[src/rtl/eq_mix_sequencer.sv]
// Three-band EQ sequencer: launches the band filters, collects their outputs and mixes them
// with Q.16 gains on one shared multiplier. Define EQ_MIX_SAT_EN to saturate instead of wrap.
module eq_mix_sequencer #(
  parameter int unsigned TIMEOUT_CYC = 1024,
  parameter int unsigned W           = 29
) (
  input  logic         clk_i,
  input  logic         reset,
  input  logic         sample_valid_i,
  input  logic [W-1:0] sample_i,
  input  logic [W-1:0] gain1_i,
  input  logic [W-1:0] gain2_i,
  input  logic [W-1:0] gain3_i,
  input  logic         clr_flags_i,
  output logic         filt_start_o,
  output logic [W-1:0] filt_dato_o,
  input  logic [2:0]   band_done_i,
  input  logic [W-1:0] band1_i,
  input  logic [W-1:0] band2_i,
  input  logic [W-1:0] band3_i,
  output logic [W-1:0] mix_o,
  output logic         mix_valid_o,
  output logic         busy_o,
  output logic         overrun_o,
  output logic         timeout_o
);

  localparam int unsigned CntW = $clog2(TIMEOUT_CYC + 1);

  typedef enum logic [2:0] {StIdle, StLaunch, StWait, StMac, StOut} state_e;

  state_e                state_q, state_d;
  logic [W-1:0]          dato_q, dato_d;
  logic signed [W-1:0]   gain_q [3];
  logic signed [W-1:0]   gain_d [3];
  logic signed [W-1:0]   cap_q [3];
  logic signed [W-1:0]   cap_d [3];
  logic [2:0]            mask_q, mask_d;
  logic [CntW-1:0]       cnt_q, cnt_d;
  logic [1:0]            idx_q, idx_d;
  logic signed [W+1:0]   acc_q, acc_d;
  logic [W-1:0]          mix_q, mix_d;
  logic                  mix_valid_q, mix_valid_d;
  logic                  overrun_q, overrun_d;
  logic                  timeout_q, timeout_d;

  logic signed [W-1:0]   band_in [3];
  logic signed [W-1:0]   cap_sel, gain_sel;
  logic signed [2*W-1:0] prod;
  logic signed [W+1:0]   term;
  logic [W-1:0]          out_val;
  logic                  unused_prod;

  assign band_in[0] = band1_i;
  assign band_in[1] = band2_i;
  assign band_in[2] = band3_i;

  always_comb begin
    cap_sel  = '0;
    gain_sel = '0;
    case (idx_q)
      2'd0: begin cap_sel = cap_q[0]; gain_sel = gain_q[0]; end
      2'd1: begin cap_sel = cap_q[1]; gain_sel = gain_q[1]; end
      2'd2: begin cap_sel = cap_q[2]; gain_sel = gain_q[2]; end
      default: ;
    endcase
  end

  // Bits [W+17:16] of the full product equal the floored >>>16 result truncated to acc width.
  assign prod        = cap_sel * gain_sel;
  assign term        = prod[W+17:16];
  assign unused_prod = ^{prod[2*W-1:W+18], prod[15:0]};

  always_comb begin
    out_val = acc_q[W-1:0];
`ifdef EQ_MIX_SAT_EN
    if (acc_q[W+1:W-1] != 3'b000 && acc_q[W+1:W-1] != 3'b111) begin
      out_val = acc_q[W+1] ? {1'b1, {(W-1){1'b0}}} : {1'b0, {(W-1){1'b1}}};
    end
`endif
  end

  always_comb begin
    state_d     = state_q;
    dato_d      = dato_q;
    gain_d      = gain_q;
    cap_d       = cap_q;
    mask_d      = mask_q;
    cnt_d       = cnt_q;
    idx_d       = idx_q;
    acc_d       = acc_q;
    mix_d       = mix_q;
    mix_valid_d = 1'b0;
    overrun_d   = overrun_q;
    timeout_d   = timeout_q;

    // Clear first so a same-cycle set below takes priority.
    if (clr_flags_i) begin
      overrun_d = 1'b0;
      timeout_d = 1'b0;
    end
    if (sample_valid_i && state_q != StIdle) overrun_d = 1'b1;

    case (state_q)
      StIdle: begin
        if (sample_valid_i) begin
          dato_d    = sample_i;
          gain_d[0] = gain1_i;
          gain_d[1] = gain2_i;
          gain_d[2] = gain3_i;
          state_d   = StLaunch;
        end
      end
      StLaunch: begin
        mask_d  = '0;
        cap_d   = '{default: '0};
        cnt_d   = '0;
        idx_d   = '0;
        acc_d   = '0;
        state_d = StWait;
      end
      StWait: begin
        for (int k = 0; k < 3; k++) begin
          if (band_done_i[k] && !mask_q[k]) begin
            mask_d[k] = 1'b1;
            cap_d[k]  = band_in[k];
          end
        end
        cnt_d = cnt_q + 1'b1;
        if (mask_d == 3'b111) begin
          idx_d   = '0;
          state_d = StMac;
        end else if (cnt_q == CntW'(TIMEOUT_CYC - 1)) begin
          timeout_d = 1'b1;
          idx_d     = '0;
          state_d   = StMac;
        end
      end
      StMac: begin
        acc_d = acc_q + term;
        idx_d = idx_q + 2'd1;
        if (idx_q == 2'd2) state_d = StOut;
      end
      StOut: begin
        mix_d       = out_val;
        mix_valid_d = 1'b1;
        state_d     = StIdle;
      end
      default: state_d = StIdle;
    endcase
  end

  always_ff @(posedge clk_i or negedge reset) begin
    if (!reset) begin
      state_q     <= StIdle;
      dato_q      <= '0;
      for (int k = 0; k < 3; k++) begin
        gain_q[k] <= '0;
        cap_q[k]  <= '0;
      end
      mask_q      <= '0;
      cnt_q       <= '0;
      idx_q       <= '0;
      acc_q       <= '0;
      mix_q       <= '0;
      mix_valid_q <= 1'b0;
      overrun_q   <= 1'b0;
      timeout_q   <= 1'b0;
    end else begin
      state_q     <= state_d;
      dato_q      <= dato_d;
      gain_q      <= gain_d;
      cap_q       <= cap_d;
      mask_q      <= mask_d;
      cnt_q       <= cnt_d;
      idx_q       <= idx_d;
      acc_q       <= acc_d;
      mix_q       <= mix_d;
      mix_valid_q <= mix_valid_d;
      overrun_q   <= overrun_d;
      timeout_q   <= timeout_d;
    end
  end

  assign filt_start_o = (state_q == StLaunch);
  assign busy_o       = (state_q != StIdle);
  assign filt_dato_o  = dato_q;
  assign mix_o        = mix_q;
  assign mix_valid_o  = mix_valid_q;
  assign overrun_o    = overrun_q;
  assign timeout_o    = timeout_q;

endmodule

[config.mk]
export PLATFORM = asap7
export DESIGN_NAME = eq_mix_sequencer
export DESIGN_NICKNAME = d
export VERILOG_FILES = /design/src/rtl/eq_mix_sequencer.sv
export SDC_FILE = /design/constraint.sdc
export NUM_CORES = 2
export LEC_CHECK = 0
export BUFFER_PORTS_ARGS = -buffer_cell BUFx4_ASAP7_75t_R
export CAP_MARGIN = 15
export CORE_MARGIN = 1
export CORE_UTILIZATION = 35
export CORNER = TC
export CTS_CLUSTER_SIZE = 24
export DETAILED_ROUTE_END_ITERATION = 12
export GPL_TIMING_DRIVEN = 0
export PLACE_DENSITY = 0.51
export SYNTH_ARGS = -nofsm -noshare
export SYNTH_HDL_FRONTEND = slang
export SYNTH_SLANG_ARGS = --single-unit
[constraint.sdc]
# times in ps, capacitances in fF
create_clock -name clk_i -period 2020 [get_ports clk_i]
set_input_delay 404 -clock clk_i [delete_from_list [all_inputs] [get_ports clk_i]]
set_output_delay 404 -clock clk_i [all_outputs]
set_load 5 [all_outputs]
Yosys cells after proc, flatten, opt, wreduce, memory -nomap -nowiden
Cells that the tools add are included.
{"block": "totals", "output_inout_bits": 63, "ff_bits": 285}
{"block": "classes", "muxes": 30, "n_eq_ne": 14, "multipliers": 1, "n_addsub": 3, "reduce_logical": 20}
{"op": "29-bit one-hot mux with 3 select lines", "n": 2}
{"op": "87-bit one-hot mux with 2 select lines", "n": 1}
{"op": "29-bit two-way mux", "n": 3}
{"op": "31-bit one-hot mux with 2 select lines", "n": 1}
{"op": "29-bit by 29-bit multiplier with 47-bit output", "n": 1}
{"op": "31-bit adder", "n": 1}
{"op": "11-bit one-hot mux with 2 select lines", "n": 1}
{"op": "1-bit two-way mux", "n": 13}
{"op": "3-bit two-way mux", "n": 4}
{"op": "3-bit one-hot mux with 4 select lines", "n": 1}
{"op": "11-bit by 1-bit adder with 11-bit output (second input constant)", "n": 1}
{"op": "11-bit by 10-bit == test with 1-bit output (second input constant)", "n": 1}
{"op": "2-bit inequality test (second input constant)", "n": 5}
{"op": "2-bit AND reduction", "n": 5}
{"op": "3-bit by 2-bit == test with 1-bit output (second input constant)", "n": 2}
{"op": "3-bit == test (second input constant)", "n": 2}
{"op": "2-bit one-hot mux with 3 select lines", "n": 1}
{"op": "3-bit one-hot mux with 2 select lines", "n": 1}
{"op": "2-bit nonzero test", "n": 3}
{"op": "3-bit nonzero test", "n": 2}
{"op": "1-bit logical AND", "n": 4}
{"op": "2-bit two-way mux", "n": 2}
{"op": "3-bit by 1-bit == test with 1-bit output (second input constant)", "n": 1}
{"op": "1-bit logical NOT", "n": 3}
{"op": "7 further kinds", "n": 7}

Longest topological paths before layout
{"block": "depth", "ltp_word": 7, "depth_mapped": 49, "ltp_nobuf": 41}

Worst setup path before layout
Ideal clock, no wire load.
{"block": "synth_timing", "path_type": "register to register", "from": "register idx_q[1]", "to": "register acc_q[22]", "setup_ps": 20.5, "path_stages_with_launch": 44, "slack_ps": 497.2, "arrival_ps": 1502.3, "cell_sequence": "DFFASRHQNx1 BUFx6f INVx2 BUFx6f BUFx2 NAND2x1 BUFx2 BUFx2 OAI22x1 BUFx2 BUFx2 BUFx2 NAND2x1 FAx1 FAx1 INVx1 FAx1 XNOR2x2 [8 not listed] AND4x1 OA31x2 OR3x1 XOR2x2 INVx1 FAx1 AND2x2 OA211x2 AOI221x1 AO22x1 AO221x1 AO21x1 AND2x2 OA21x2 OA21x2 OA211x2 XNOR2x2 AO22x1"}
{"block": "synth_via", "elab_chain_len": 5, "word_cells_on_any_way": 8, "cone_classes": "add/sub (1); mul (1); eq/ne (2); mux (3); reduce/logical (1)"}
{"element": "start, declared", "line_no": "40", "source": "logic [1:0] idx_q, idx_d;"}
{"element": "start signal, assigned", "line_no": "176", "source": "idx_q <= idx_d;"}
{"element": "2-bit == test (tied with other cells)", "line_no": "61", "source": "case (idx_q)"}
{"element": "29-bit one-hot mux with 3 select lines", "line_no": "61"}
{"element": "29-bit by 29-bit multiplier with 47-bit output (*)", "line_no": "70", "source": "assign prod = cap_sel * gain_sel;"}
{"element": "31-bit adder (*)", "line_no": "140", "source": "acc_d = acc_q + term;"}
{"element": "31-bit one-hot mux with 2 select lines (*)", "line_no": "104", "source": "case (state_q)"}
{"element": "end signal, assigned", "line_no": "164", "source": "acc_q <= '0;"}
{"element": "end signal, assigned", "line_no": "177", "source": "acc_q <= acc_d;"}
{"element": "end, declared", "line_no": "41", "source": "logic signed [W+1:0] acc_q, acc_d;"}
Mark *: on every way between the ends. The rest lies on a longest branch, timed or not.
A chain may end at the register's enable or synchronous reset.

Worst setup path in the final report
{"block": "layout_timing", "from": "register idx_q[0]", "to": "register acc_q[20]"}
Same word-level chain as after synthesis.

==> impl_metrics.tcl <==
set metrics [dict create \
    outcome "finished, final reports clean" \
    io_pins 273 \
    initial_core_util_pct 35.25 \
    max_freq_ghz 0.5628 \
    grt_pass1_wl_mm 26.24 \
    port_buffers 272 \
    maxCapViolations 0 \
    drcViolationCount 0 \
    clk_latency_ps 99 \
    hold_path.class "flip-flop to flip-flop" \
    synth-simple-area-share_pct 22.92 \
    finalNonFillerCells 6219 \
    worst_path_max_delay_cell "FAx1" \
    clk_pin_slew_worst_paths_ps 18 \
    postCtsSetupBuffers 0 \
    cp.required_ps 2097 \
    period_needed_ps 1777 \
    dr_wl_m4_mm 1.935 \
    ys_seq_area_share_pct 17.74 \
    routed-via-count 43850 \
    synth_most_common_cell "INVx1" \
    slew_headroom_pct 21.16 \
    dp.cells 6185 \
    whs_ps 57.63 \
    synth_seq_cells 283 \
    final_nets 6680 \
    first_global_vias 41010 \
    dieArea_sq_um 1898 \
    postSynth.asyncResetShare_pct 100.0 \
    synth_cell_types 51 \
    routed_wl_mm 18.08 \
    cts_tree "built" \
    yosysTopAreaCellShare_pct 21.84 \
    via_per_inst 7.052 \
    die_w_um 43.56 \
    gp_congestion 0.6326 \
    timing.final.crit_share_pct 87.96 \
    drtPass1Iterations 5 \
    timing.critical_path.mode_cell "INVx1" \
    wire_per_inst_um 2.907 \
    root_buffer "BUFx8" \
    grt_overflow 0 \
    synth_top_flop_cell "DFFASRHQNx1" \
    drt_iter0_markers 767 \
    core_area_sq_um 1715 \
    max_stage_delay_ps 100 \
    synth_largest_area_cell "FAx1" \
    ant_nets 0 \
    grtUsageTotal_pct 11.43 \
    m3_length_mm 9.219 \
    areaGrowthSynthToFinish_pct 10.01 \
    finalHoldViolations 0 \
    slew_violations 0 \
    m2Wirelength_mm 6.636 \
    yosys-top-cells-count "INVx1 (1338), AND2x2 (793), FAx1 (647)" \
    tns_ps 0 \
    antennaDiodeCount 0 \
    cp-start-kind "flip-flop" \
    crit_fanout 10 \
    netlist_area_sq_um 604.6 \
    cts.htree.levels 1 \
    critPathCaptureType "flip-flop" \
    arrival_ps 1854 \
    final_layout_size_suffix_gt1_share_pct 36.41 \
    netlist_top_cells_area "FAx1 (22%), DFFASRHQNx1 (18%), AND2x2 (11%)" \
    hpwlAfterDp_mm 15.53 \
    tightestPinTransition_ps 252.3 \
    cts.sinks 283 \
    dpl_cell_area_sq_um 657.3 \
    dieHeight_um 43.56 \
    synth_xor_area_share_pct 10.06 \
    synth_comb_area_leader "adder cells" \
    fin_skew_ps 10.68 \
    clockBufferDepth 3 \
    hold_buffers 0 \
    avgSynthCellArea_sq_um 0.1153 \
    setup_viol_count_final 0 \
    synthAdderAreaFrac_pct 24.64 \
    yosys_warnings 1 \
    cts_resized 0 \
    numCtsBuffers 19 \
    fin_area_sq_um 665.2 \
    synth_compound_area_share_pct 11.67 \
    grt_max_degree 94 \
    rows 153 \
    critPathKind "flip-flop to flip-flop" \
    syn_inst 5245 \
    rsz0062_at_grt "false" \
]
-- placed cells by master, fill, tap and decap left out, types with 35 or more instances in the layout --
| master | Yosys | final |
|---|---|---|
| AND2x2 | 793 | 793 |
| AND3x1 | 176 | 176 |
| AO21x1 | 308 | 308 |
| BUFx2 | 254 | 256 |
| BUFx4 | 0 | 271 |
| DFFASRHQNx1 | 283 | 283 |
| FAx1 | 647 | 647 |
| INVx1 | 1338 | 1338 |
| MAJx2 | 129 | 129 |
| NAND2x1 | 199 | 199 |
| NOR2x1 | 208 | 208 |
| OA211x2 | 52 | 52 |
| OA21x2 | 96 | 96 |
| OAI21x1 | 35 | 35 |
| OR2x2 | 63 | 63 |
| OR3x1 | 67 | 67 |
| TIEHIx1 | 1 | 283 |
| XNOR2x2 | 272 | 272 |
| XOR2x2 | 106 | 106 |
-- kinds of logic after synthesis --
group / count (synthesis)
buffers and inverters: 1602
AND/OR/NAND/NOR: 1560
adder cells (fa/ha/maj): 776
AO/OA/AOI/OAI: 644
XOR/XNOR: 379
flip-flops: 283
other: 1
-- metal layers --
layer	track usage, %	vias up	part of all wire, %
M7	0	-	0
M6	0	0	0
M5	1.201	0	1.6
M4	3.820	178	11
M3	24.35	2357	51
M2	26.14	26290	37
M1	-	15030	-
-- final timing paths --
| check | start | depth (start not counted) | slack [ps] | to |
|---|---|---|---|---|
| min in group asynchronous | reset | 1 | 301 | gain_q[76]$_DFFE_PN0P_ |
| worst max register to register | idx_q[0]$_DFFE_PN0P_ | 44 | 243 | acc_q[20]$_DFFE_PN0P_ |
| max in group asynchronous | reset | 3 | 1458 | mix_o[20]$_DFFE_PN0P_ |
| worst max-delay path | idx_q[0]$_DFFE_PN0P_ | 44 | 243 | acc_q[20]$_DFFE_PN0P_ |
| worst min register to register | timeout_o$_DFF_PN0_ | 1 | 58 | timeout_o$_DFF_PN0_ |
| worst min-delay path | timeout_o$_DFF_PN0_ | 1 | 58 | timeout_o$_DFF_PN0_ |
-- state kept, by name, indices dropped and copies added, names as in the netlist --
signal,flops
timeout_o,1
overrun_o,1
state_q,3
mask_q,3
acc_q,29
cnt_q,11
gain_q,87
filt_dato_o,29
idx_q,2
cap_q,87
mix_valid_o,1
mix_o,29
-- per-stage QoR --
step,util [%],worst slack [ps]
global placement,38.24,255.1
floorplan,-,497.2
finish,38.77,243.1
CTS,38.77,254.8
global route,38.77,176.6
detailed placement,38.32,257.8
-- final cells by class --
type,instances,area [sq um]
Tap cell,383,11.17
Timing Repair Buffer,275,29.17
Buffer,262,19.65
Clock buffer,22,5.978
Tie cell,283,12.38
Clock inverter,12,1.852
Inverter,1340,58.73
Sequential cell,283,107.3
Fill cell,9142,1050
Multi-Input combinational cell,3359,418.9
-- worst max-delay path, delay by kind of cell (launching register included) --
kind | cells | cell delay, ps
and+or+nand+nor | 9 | 292
AOI/OAI and AO/OA | 7 | 207
buffers and inverters | 18 | 595
DFF | 1 | 60
xor gates and xnor gates | 2 | 92
adders and majority gates | 8 | 479
Power is left out: the tool's default activity adds up to more than one toggle a clock period on the data nets, which glitch-free logic cannot reach.
